$ cat config.mk
export PLATFORM = ihp-sg13g2
export DESIGN_NAME = alu_arbiter
export DESIGN_NICKNAME = d
export VERILOG_FILES = /design/src/rtl/alu_arbiter.sv
export SDC_FILE = /design/constraint.sdc
export NUM_CORES = 1
export LEC_CHECK = 0
export ABC_AREA = 1
export BUFFER_PORTS_ARGS = -buffer_cell sg13g2_buf_4
export CORE_MARGIN = 20
export CORE_UTILIZATION = 45
export DETAILED_ROUTE_END_ITERATION = 7
export PLACE_DENSITY = 0.77
export SLEW_MARGIN = 10
export SYNTH_ARGS = -nofsm -noshare
export SYNTH_HDL_FRONTEND = slang
export SYNTH_SLANG_ARGS = --single-unit
$ cat constraint.sdc
create_clock -name clk -period 1.06 [get_ports clk]
set_input_delay 0 -clock clk [delete_from_list [all_inputs] [get_ports clk]]
set_output_delay 0 -clock clk [all_outputs]
set_load 0.03 [all_outputs]
$ cat src/rtl/alu_arbiter.sv
// alu_arbiter: round-robin arbiter giving two requesters access to one shared
// combinational ALU, one operation at a time (grant -> execute -> respond).
`default_nettype none

module alu_arbiter #(
    parameter int W         = 32,
    parameter bit PRIO_INIT = 1'b0
) (
    input  logic         clk,
    input  logic         rst_n,

    input  logic         req0,
    input  logic [2:0]   ctrl0,
    input  logic [4:0]   num0,
    input  logic [W-1:0] a0,
    input  logic [W-1:0] b0,
    output logic         gnt0,
    output logic         rvalid0,
    output logic [W-1:0] rdata0,
    input  logic         rready0,

    input  logic         req1,
    input  logic [2:0]   ctrl1,
    input  logic [4:0]   num1,
    input  logic [W-1:0] a1,
    input  logic [W-1:0] b1,
    output logic         gnt1,
    output logic         rvalid1,
    output logic [W-1:0] rdata1,
    input  logic         rready1,

    output logic [2:0]   alu_ctrl,
    output logic [4:0]   alu_num,
    output logic [W-1:0] alu_a,
    output logic [W-1:0] alu_b,
    input  logic [W-1:0] alu_y,

    output logic         busy
);

    typedef enum logic [1:0] {
        IDLE = 2'd0,
        EXEC = 2'd1,
        RESP = 2'd2
    } state_t;

    state_t         state;
    state_t         state_nxt;
    logic           ptr;
    logic           owner;
    logic [2:0]     op_ctrl;
    logic [4:0]     op_num;
    logic [W-1:0]   op_a;
    logic [W-1:0]   op_b;
    logic [W-1:0]   result;

    logic           grant;
    logic           sel;
    logic           owner_ready;

    assign owner_ready = owner ? rready1 : rready0;

    // sel: pointed-to requester if it is asking, otherwise the other one
    always_comb begin
        state_nxt = state;
        grant     = 1'b0;
        sel       = ptr ? req1 : ~req0;
        case (state)
            IDLE: begin
                if (rst_n && (req0 || req1)) begin
                    grant     = 1'b1;
                    state_nxt = EXEC;
                end
            end
            EXEC: begin
                state_nxt = RESP;
            end
            RESP: begin
                if (owner_ready) begin
                    state_nxt = IDLE;
                end
            end
            default: begin
                state_nxt = IDLE;
            end
        endcase
    end

    assign gnt0 = grant & ~sel;
    assign gnt1 = grant &  sel;

    always_ff @(posedge clk or negedge rst_n) begin
        if (!rst_n) begin
            state   <= IDLE;
            ptr     <= PRIO_INIT;
            owner   <= 1'b0;
            op_ctrl <= '0;
            op_num  <= '0;
            op_a    <= '0;
            op_b    <= '0;
            result  <= '0;
        end else begin
            state <= state_nxt;
            if (grant) begin
                owner   <= sel;
                op_ctrl <= sel ? ctrl1 : ctrl0;
                op_num  <= sel ? num1  : num0;
                op_a    <= sel ? a1    : a0;
                op_b    <= sel ? b1    : b0;
            end
            if (state == EXEC) begin
                result <= alu_y;
            end
            if (state == RESP && owner_ready) begin
                ptr <= ~owner;
            end
        end
    end

    assign rvalid0  = (state == RESP) && !owner;
    assign rvalid1  = (state == RESP) &&  owner;
    assign rdata0   = rvalid0 ? result : '0;
    assign rdata1   = rvalid1 ? result : '0;

    assign alu_ctrl = op_ctrl;
    assign alu_num  = op_num;
    assign alu_a    = op_a;
    assign alu_b    = op_b;

    assign busy     = (state != IDLE);

endmodule

`default_nettype wire
# Yosys cells after proc, flatten, opt, wreduce, memory -nomap -nowiden
# Index checks and enable logic that the tools add are counted.
# op_classes
add_sub_neg,0
mul,0
div,0
order_cmp,0
n_eq_ne,4
shifts,0
mux,13
bitwise,5
n_reduce_logical,9
# op_table
operator,count
$mux W32,4
$pmux W2 S3,1
$mux W5,1
$logic_and A1 B1 Y1,4
$mux W1,4
$mux W2,2
$ne A2 B2 Y1 const B,2
$mux W3,1
$not A1 Y1,3
$and A1 B1 Y1,2
$eq A2 B1 Y1 const B,1
$eq A2 B2 Y1 const B,1
$logic_not A2 Y1,1
$reduce_and A2 Y1,1
$reduce_bool A2 Y1,1
$logic_not A1 Y1,1
$logic_or A1 B1 Y1,1
# word_totals
regBits,108
latchBits,0
ram_bits,0
romBits,0
in_bits,182
output_inout_bits,141
elab_cells,39
mem_count,0

# Depth between registers and ports, before layout
# Gate-level depths: netlist (run 1).
# depth
word_depth,5
mapped_depth,9
depth_no_buf,6

# Worst setup path before layout (run 1)
# Ideal clock, no wire load.
# synth_timing
path_type,reg-to-output
from,register state[1]
to,output rdata0[10]
t_arrival_ns,0.881
required_time_ns,1.060
path_slack_ns,0.179
path_stages_with_launch,8
path_buffers,1
cell_sequence,dfrbpq_1 > inv_1 > nor2_2 > inv_1 > nor2_2 > inv_2 > buf_2 > nor2_1
# synth_via
elab_chain_len,3
# synth_rtl
element,line,source
"start, declared",47,state_t state;
"start signal, assigned",103,state <= state_nxt;
$eq A2 B2 Y1,120,assign rvalid0 = (state == RESP) && !owner;
$logic_and A1 B1 Y1,120,
net rvalid0,18,"output logic rvalid0,"
$mux W32,122,assign rdata0 = rvalid0 ? result : '0;
"end, declared",19,"output logic [W-1:0] rdata0,"
# The timed path passes the listed nets, and every way through them passes these cells.

# Worst setup path after layout (run 1)
# layout_timing
from,register state[0]
to,register ptr
# layout_via
elab_chain_len,2
# layout_rtl
element,line,source
$eq A2 B2 Y1,114,if (state == RESP && owner_ready) begin
$logic_and A1 B1 Y1,114,
"end signal, assigned",115,ptr <= ~owner;
"end, declared",49,logic ptr;
# No other way between the ends.
# A chain may end at the register's enable or synchronous reset.

==> metrics.txt, run 1 <==
PwrDens 1160 nW/µm²; CTS root buf buf_8; setup TNS -26.08 ns; Fmax achieved just over 700 MHz; first-pass GRT wire length approximately 64 mm; share of the synthesized area in the top cell type between 40% and 50%; simple-gate share of the synthesized area between 30 and 40%; DR iter-0 viols 1040; worst slack, placed 0.00299 ns; CP endpoint kind flip-flop; Filler Cell Count around 530; max-fanout violation count 1; WL/cell between 30 and 40 µm; largest area contributor in the netlist dfrbpq_1; RSZ-0062 raised after global routing true; DIE HEIGHT slightly below 200 µm; Max VDD drop about 36 mV; initial antenna violation count 0; CP arrival between 1.5 and 2 ns; main combinational cell family by area after synthesis simple AND/OR/NAND/NOR gates; IO Pins roughly 320; final worst path period share 131%; Skew-Pair Late Insertion Delay approximately 0.30 ns; Metal3 WL post-DR 18.4 mm; Max Clock Skew 0.00351 ns; multiplexer share of the synthesized area 0%; Pleak approximately 0.47 µW; Mapped Cells approximately 780; Nets between 1500 and 2000; Vias a little under 9000; Detail Placement HPWL ~27 mm; sequential share of the synthesized area between 40% and 50%; Synth area leaders dfrbpq_1, nand3_1, nand2_1, nor2_1, nand2b_1; largest net degree at the start of global routing 17; WL Metal4 just over 7 mm; slowest CP cell dfrbpq_2; Setup Viol. Count Final 143; Setup CP Type flip-flop to flip-flop; clock slew at reported path FFs ~0.03 ns; number of global-route vias before repair between 7000 and 8000; core area about 24000 µm²; Cell variety after synth 16; H-tree depth 4; Area Growth Syn to Fin 95.8%; synthesized flop and latch total between 100 and 150; WL Metal2 26.5 mm; Pre-antenna DRT Iters 4; Syn Nets roughly 970; startpoint types flip-flop; Final Hold Violating Endpoints 0; CTS tree done; worst-path maximum fanout 3; failing checks fanout limit, setup timing; clock sink count 108; CP peak stage delay 0.19 ns; Max Slew Vio Count 0; grt ovf 0; Core Rows 40; Max Cap Viol 0; WL final between 50 and 60 mm; setup ws final -0.325 ns; DRC viols 0; CP most frequent cell buf_1; synth warn 1; Post-Synthesis Cell Area about 11000 µm²; die area approximately 38000 µm²; Port-buffer cells ~320; Avg Cell Area, Syn 13.9 µm²; ANT cells 0; Max Root-Sink Buffers 2; Die W between 150 and 200 µm; TritonCTS Buffers 17; slew margin rel. 89.7%; gr usage total between 10% and 20%; Vias/cell between 6 and 7; xor and xnor area share after synthesis 0%; Req. time, crit path 1.23 ns; share of cells above drive strength 1 between 30 and 40%; post-route ant nets 0; Compound-Gate Fraction of Synth Area approximately 2.9%; Starting Density 46.5%; worst-margin pin slew about 0.26 ns; GP Congestion 0.598; minimum clock period roughly 1.4 ns; tap cell count 0; worst-path cell chain buf_8, nor2_2, buf_1, buf_1, buf_1, buf_1, buf_1, buf_1, buf_1, buf_2, buf_2, nand2_2, a21oi_2; hold crit path type input pin to flip-flop; status complete, but fails checks
## per-layer routing
metal	vias up	track usage (%)	share of wire, %
Metal2	4310	41.9	51
Metal5	-	0	0.44
Metal4	16	2.39	14
Metal1	3703	-	-
Metal3	784	19.3	35
## sequential cells by signal, summed over array words and instances, names as in the netlist
name      count
alu_ctrl      3
alu_num       5
state         2
owner         1
result       32
ptr           1
alu_a        32
alu_b        32
## cell usage after synthesis, drive strengths merged
| master | n |
|---|---|
| buf | 54 |
| dfrbpq | 108 |
| a21oi | 34 |
| inv | 113 |
| nand2 | 151 |
| nand2b | 72 |
| nor2 | 106 |
| o21ai | 1 |
| nand3 | 144 |
| nor2b | 1 |
## per-stage QoR
stage	total power, µW	utilization [%]	hold slack, ns	area (µm²)	instances
after floorplan	13600	-	0.0970	10900	784
after global placement	17400	67.6	0.177	15900	1164
after detailed placement	17500	67.6	0.181	15900	1164
after CTS	22700	87.1	0.0000889	20500	1376
after global routing	25500	91.1	0.0221	21400	1385
final	24800	91.1	0.0284	21400	1385
## worst paths after layout
| kind | startpoint | endpoint | slack, ns | cells after the start |
|---|---|---|---|---|
| max | state[0] | ptr | -0.33 | 13 |
| min | a0[29] | alu_a[29] | 0.03 | 5 |
| max reg2reg | state[0] | ptr | -0.33 | 13 |
| min reg2reg | alu_b[12] | alu_b[12] | 0.30 | 2 |
| max in group asynchronous | rst_n | result[10] | 0.10 | 5 |
| min in group asynchronous | rst_n | alu_b[24] | 0.33 | 2 |
## cell type report
type | instances | area [µm²] | share of cell area [%]
timing repair buffer | 634 | 10200 | 47.6
sequential | 108 | 5290 | 24.7
multi-input combinational | 509 | 4510 | 21.1
clock buffer | 17 | 749 | 3.50
inverter | 113 | 637 | 2.97
clock inverter | 4 | 21.8 | 0.102
## cell families (layout without fill, tap and decap cells)
logic type      Yosys count  count (layout)
compound gates           35              35
buf+inv                 167             768
flops                   108             108
simple gates            474             474
## report_power, final
part	switching (µW)	internal [µW]	total, µW
Clock	1260	2270	3540
Combinational	6580	5680	12300
Sequential	810	8150	8960
## worst max-delay path, delay by kind of cell (launching register included)
family | cells | cell delay (ns)
buffers and inverters | 10 | 0.81
DFF | 1 | 0.19
and+or+nand+nor | 2 | 0.17
AOI/OAI and AO/OA | 1 | 0.08
## cell usage in the layout (no fill, tap or decap), drive strengths merged
cell type and n:
nand3 144, nor2b 1, buf 490, inv 117
dlygate4sd3 161, a21oi 34, o21ai 1, nor2 106
dfrbpq 108, nand2 151, nand2b 72
## repair_timing
action,CTS,global route
pin swaps,11,81
setup endpoints to repair,72,152
endpoints found under the hold margin,108,0
resized for setup,156,102
hold buffers,161,0
setup buffers,30,17
Power figures use the tool's default switching activity.
==> run 2: changes to the inputs <==
SETUP_SLACK_MARGIN = 0.4   (was unset)
==> metrics.txt, run 2 <==
share of the synthesized area in the top cell type 48.4% (unchanged); CTS root buf buf_8; IO Pins 323 (unchanged); Detail Placement HPWL 27.4 mm (+1.3%); Last stage global routing (5_1_grt); top-count cell post-synth nand3_1; largest net degree at the start of global routing 17; Core Rows 40 (unchanged); GP Congestion 0.627 (+4.7%); synthesized flop and latch total 108 (unchanged); synth warn 1 (unchanged); sequential share of the synthesized area 48.4% (unchanged); Commonest cells post-synth nand3_1, nand2_1, inv_1; largest area contributor in the netlist dfrbpq_1; DIE HEIGHT 196 µm (unchanged); Avg Cell Area, Syn 13.9 µm² (unchanged); worst slack, placed 0.0417 ns (+0.0388 ns); Syn Nets 966 (unchanged); clock sink count 108 (unchanged); dominant synthesized flop cell dfrbpq_1; Mapped Cells 784 (unchanged); Synth area leaders dfrbpq_1, nand3_1, nand2_1, nor2_1, nand2b_1; worst_ep grt owner$_DFFE_PN0P_/D; Port-buffer cells 322 (unchanged); Max Root-Sink Buffers 2 (unchanged); TritonCTS Buffers 17 (unchanged); H-tree depth 4 (unchanged); Post-Synthesis Cell Area 10900 µm² (unchanged); Starting Density 46.5% (unchanged); Post-Place Cells 1164 (unchanged); First Err [ERROR DPL-0038] Utilization greater than 100%, impossible to legalize; WEP type sequential cell input; status stopped before the end; Die W 196 µm (unchanged); Cell variety after synth 16 (unchanged)
[run 2: through the flow]
stage	hold slack, ns	instance area [µm²]
2_1_floorplan	0.0970	11400
3_3_place_gp	0.180	16100
3_5_place_dp	0.181	16100
4_1_cts	0.00129	22300
[run 2: kinds of logic after synthesis]
kind of cell / count (synthesis) / share of synthesized area [%]
flops: 108 / 48.4
compound gates: 35 / 2.90
buf+inv: 167 / 12.8
simple gates: 474 / 35.9
[run 2: timing repair]
item / CTS
hold buffers: 162
hold endpoints to repair: 106
endpoints found under the setup margin: 175
setup buffers: 49
resized for setup: 291
pin swaps: 100
==> run 3: changes to the inputs <==
CORE_UTILIZATION = 30   (was 45)
PLACE_DENSITY = unset   (was 0.77)
PLACE_DENSITY_LB_ADDON = 0.15   (was unset)
SETUP_SLACK_MARGIN = unset   (was 0.4)
==> metrics.txt, run 3 (synthesis results as in run 1) <==
CP endpoint kind primary output; Vias 6871; CP arrival between 1 and 1.5 ns; Post-DP Area 15900 µm² (-1.5%); worst slack, placed -0.0367 ns (-0.0785 ns); Sw Ratio between 30% and 40%; H-tree depth 4 (unchanged); Vias/cell 4.97; Fmax achieved ~860 MHz; TritonCTS Buffers 17 (unchanged); P_sw between 7000 and 8000 µW; worst-path cell chain buf_8, nor2_2, nand2_1, buf_4, buf_2, nor2_1, buf_4; FF-to-FF Start state[0]; failing checks fanout limit, setup timing; ANT cells 0; Nets 1563; largest net degree at the start of global routing 17; Max Slew Vio Count 0; CP peak stage delay ~0.19 ns; crit path from state[0]; Filler Cell Count approximately 1900; die area between 50000 and 60000 µm²; Core Rows 49 (+23%); Hold Path Cell Cnt 5; startpoint types flip-flop; Core Util, Final 58.3%; Skew-Pair Late Insertion Delay around 0.30 ns; Clk network pwr share between 15 and 20%; Die W 231 µm (+18%); Comb pwr share 45.2%; Flop pwr share between 30% and 40%; Setup CP Type flip-flop to primary output; Port-buffer cells 322 (unchanged); Area Growth Syn to Fin 88.1%; commonest non-fill, non-tap cell in the layout buf_4; CP most frequent cell buf_4; DRC viols 0; Starting Density 31.0% (-16 points); GP Congestion 0.587 (-6.4%); post-route ant nets 0; core area approximately 35000 µm²; DIE HEIGHT 231 µm (+18%); Max Clock Skew ~0.0032 ns; slowest CP cell dfrbpq_2; clock sink count 108 (unchanged); status complete, but fails checks; first-pass GRT wire length about 55 mm; WL final ~37 mm; grt ovf 0; post-route cell area 20600 µm²; Max Cap Viol 0; max-fanout violation count 1; RSZ-0062 raised after global routing true; minimum clock period approximately 1.2 ns; final worst path period share 110%; Pre-antenna DRT Iters 4; Setup Viol. Count Final 90; Reg2Reg Depth 10; CTS tree done; initial antenna violation count 0; clock slew at reported path FFs ~0.030 ns; DR iter-0 viols approximately 300; RR Endpoint alu_a[1]; worst-margin pin slew between 0.2 and 0.25 ns; slew margin rel. approximately nine tenths; share of cells above drive strength 1 between 30% and 40%; worst-path maximum fanout 7; Max VDD drop 15.6 mV; Max Root-Sink Buffers 2 (unchanged); most frequent cells in the layout buf_4, dlygate4sd3_1, nand3_1; internal power around 15000 µW; setup ws final -0.108 ns; Final Hold Violating Endpoints 0; Setup crit end rdata1[17]; tap cell count 0; CTS root buf buf_8; PwrDens 1080 nW/µm²; IO Pins 323 (unchanged); Req. time, crit path around 1.1 ns; hold crit path type input pin to flip-flop; WL/cell 26.4 µm; Pleak 1.15 µW; Detail Placement HPWL 27.9 mm (+1.9%); number of global-route vias before repair 7440; flop-to-flop setup slack -0.03 ns; gr usage total a little under a tenth
[run 3: area by class of cell]
| cell class | instances | area, µm² | area share (%) |
|---|---|---|---|
| repair buffers | 632 | 9540 | 46.4 |
| flip-flops and latches | 108 | 5290 | 25.7 |
| multi-input cells | 509 | 4340 | 21.1 |
| clock buffers | 17 | 749 | 3.64 |
| inverters | 113 | 630 | 3.06 |
| clock inverters | 4 | 21.8 | 0.106 |
[run 3: stage by stage]
step	power, µW	TNS, ns	hold slack [ns]	std cells
2_1_floorplan	13600	0	0.0970	784
3_3_place_gp	17500	0	0.179	1163
3_5_place_dp	17500	-0.644	0.180	1163
4_1_cts	21800	-6.10	0.00107	1376
5_1_grt	23500	-16.98	0.00966	1383
6_report	22300	-5.20	0.0186	1383
[run 3: timing repair]
action / 4_1_cts / 5_1_grt
hold buffers: 173 / 0
endpoints found under the setup margin: 112 / 133
endpoints found under the hold margin: 106 / 0
resized for setup: 50 / 77
setup buffers: 19 / 11
pin swaps: 8 / 60
[run 3: per-layer routing]
metal / vias to the layer above / track usage, % / routed length, µm
Metal5: - / 0 / 0
Metal4: 0 / 0.244 / 907
Metal3: 95 / 13.8 / 15300
Metal2: 3088 / 23.4 / 20300
Metal1: 3688 / - / -
[run 3: worst min-delay path by stage]
stage	start	endpoint	slack, ns
after global placement	alu_y[4]	result[4]	0.18
after CTS	a0[27]	alu_a[27]	0.001
after global routing	b0[1]	alu_b[1]	0.01
final	b0[13]	alu_b[13]	0.02
after floorplan	rst_n	alu_a[0]	0.1
after detailed placement	alu_y[2]	result[2]	0.18
[run 3: power groups by stage]
stage	registers [µW]	clock network [µW]	logic [µW]
after floorplan	9870	0	3720
after global placement	8830	0	8690
after detailed placement	8810	0	8740
after CTS	8780	3510	9530
after global routing	8910	3650	10900
final	8770	3430	10100
[run 3: worst max-delay path, delay by kind of cell, from the launching register on]
| family | cells | cell delay, ns |
|---|---|---|
| buf+inv | 4 | 0.42 |
| simple gates | 3 | 0.25 |
| flops | 1 | 0.19 |
==> run 4: changes to the inputs <==
BUFFER_PORTS_ARGS = unset   (was -buffer_cell sg13g2_buf_4)
DONT_BUFFER_PORTS = 1   (was unset)
==> metrics.txt, run 4 (synthesis results as in run 1) <==
status complete, but fails checks; failing checks fanout limit, setup timing; DRC viols 0 (unchanged); Area Growth Syn to Fin 57.5%; commonest non-fill, non-tap cell in the layout dlygate4sd3_1; Pre-antenna DRT Iters 4 (unchanged); Post-DP Area 12200 µm² (-23%); tap cell count 0 (unchanged); post-route ant nets 0 (unchanged); worst slack, placed 0.00744 ns (+0.0442 ns); WL final 34.3 mm (-5.9%); minimum clock period 1.16 ns (-0.0113 ns); first-pass GRT wire length 49.8 mm (-9.3%); WL/cell 30.4 µm (+15%); grt ovf 0 (unchanged); Setup Viol. Count Final 87 (-3.3%); hold crit path type input pin to flip-flop; Max Slew Vio Count 0 (unchanged); Skew-Pair Late Insertion Delay 0.30 ns (about the same); Vias/cell 5.51 (+11%); gr usage total 8.26% (-0.82 points); CTS tree done; final total power 20900 µW (-6.3%); die area 53300 µm² (unchanged); ANT cells 0 (unchanged); Setup CP Type flip-flop to primary output; most frequent cells in the layout dlygate4sd3_1, nand3_1, nand2_1; share of cells above drive strength 1 20.3% (-13 points); Final Hold Violating Endpoints 0 (unchanged); Post-Place Cells 893 (-23%); clock sink count 108 (unchanged); TritonCTS Buffers 17 (unchanged); Clk network pwr share 16.6% (+1.2 points); number of global-route vias before repair 6385 (-14%); clock slew at reported path FFs 0.03 ns (about the same); Sw Ratio 33.1% (+1.5 points); startpoint types flip-flop; initial antenna violation count 0 (unchanged); Flop pwr share 49.1% (+9.7 points); GP Congestion 0.599 (+2.2%); Max Cap Viol 0 (unchanged); DR iter-0 viols 298 (-1.0%); final worst path period share 109% (-1.1 points); Port-buffer cells 0 (-100%); internal power 14000 µW (-8.3%); Max Clock Skew 0.00252 ns (-0.000729 ns); Req. time, crit path 1.06 ns (about the same); worst-path cell chain buf_2, nor2_2, nand2_2, nor2_2, buf_8, inv_8, buf_16, buf_16, nor2b_2, buf_8; slowest CP cell dfrbpq_2; CP arrival 1.16 ns (about the same); DIE HEIGHT 231 µm (unchanged); CTS root buf buf_8; Fmax achieved 865 MHz (+0.98%); max-fanout violation count 5 (+4); core area 35300 µm² (unchanged); Max VDD drop 13.9 mV (-11%); H-tree depth 4 (unchanged); P_sw 6920 µW (-2.0%); Pleak 1.32 µW (+15%); Core Util, Final 48.8% (-9.5 points); worst-margin pin slew 0.251 ns (+0.0176 ns); IO Pins 323 (unchanged); fin cells 1129 (-18%); Comb pwr share 34.3% (-11 points); PwrDens 1210 nW/µm² (+12%); Core Rows 49 (unchanged); CP peak stage delay 0.18 ns (about the same); Vias 6216 (-9.5%); Detail Placement HPWL 25.4 mm (-8.8%); Nets 1309 (-16%); Die W 231 µm (unchanged); worst-path maximum fanout 3 (-4); RSZ-0062 raised after global routing true; slew margin rel. 90.0% (-0.70 points); setup ws final -0.0963 ns (+0.0113 ns); Starting Density 31.0% (unchanged); largest net degree at the start of global routing 110 (+93); CP endpoint kind primary output; Max Root-Sink Buffers 2 (unchanged); post-route cell area 17200 µm² (-16%)
[run 4: per-stage QoR]
| step | TNS [ns] | hold slack (ns) |
|---|---|---|
| after floorplan | 0 | 0.0970 |
| after global placement | 0 | 0.118 |
| after detailed placement | 0 | 0.119 |
| after CTS | -5.60 | -0.180 |
| after global routing | -14.14 | 0.0337 |
| final | -3.16 | 0.0395 |
[run 4: layout make-up]
class	count	area [µm²]
clock buffers	17	749
clock inverters	4	21.8
fillers	1967	18100
inverters	113	642
multi-input cells	509	4390
flip-flops and latches	108	5300
repair buffers	378	6130
[run 4: routing by layer]
layer	routed length [µm]	vias to the layer above	GRT usage, %
Metal4	1260	0	0.513
Metal3	14400	165	12.4
Metal5	0	-	0
Metal2	18700	2870	21.2
Metal1	-	3181	-
[run 4: power groups by stage]
stage	Combinational (µW)	Clock (µW)	Sequential (µW)
2_1_floorplan	3720	0	9870
3_3_place_gp	5450	0	10300
3_5_place_dp	5540	0	10300
4_1_cts	6470	3580	10300
5_1_grt	7810	3720	10400
6_report	7150	3470	10300
[run 4: repair_timing]
item	4_1_cts	5_1_grt
setup buffers	18	17
setup endpoints to repair	67	141
hold buffers	179	5
resized for setup	95	60
pin swaps	10	57
hold endpoints to repair	161	9
[run 4: critical path: cells and delay by family, from the launching register on]
kind	cells	cell delay, ns
AND/OR/NAND/NOR	4	0.25
buffers and inverters	6	0.42
flip-flops	1	0.18
[run 4: worst paths after layout]
path / startpoint / endpoint / slack, ns / depth (start not counted)
max: state[0] / gnt1 / -0.1 / 10
min: rst_n / state[0] / 0.04 / 5
max reg2reg: state[0] / alu_b[15] / -0.06 / 11
min reg2reg: alu_a[26] / alu_a[26] / 0.29 / 2
max in group asynchronous: rst_n / alu_b[19] / 0.42 / 4
min in group asynchronous: rst_n / alu_a[23] / 0.37 / 2
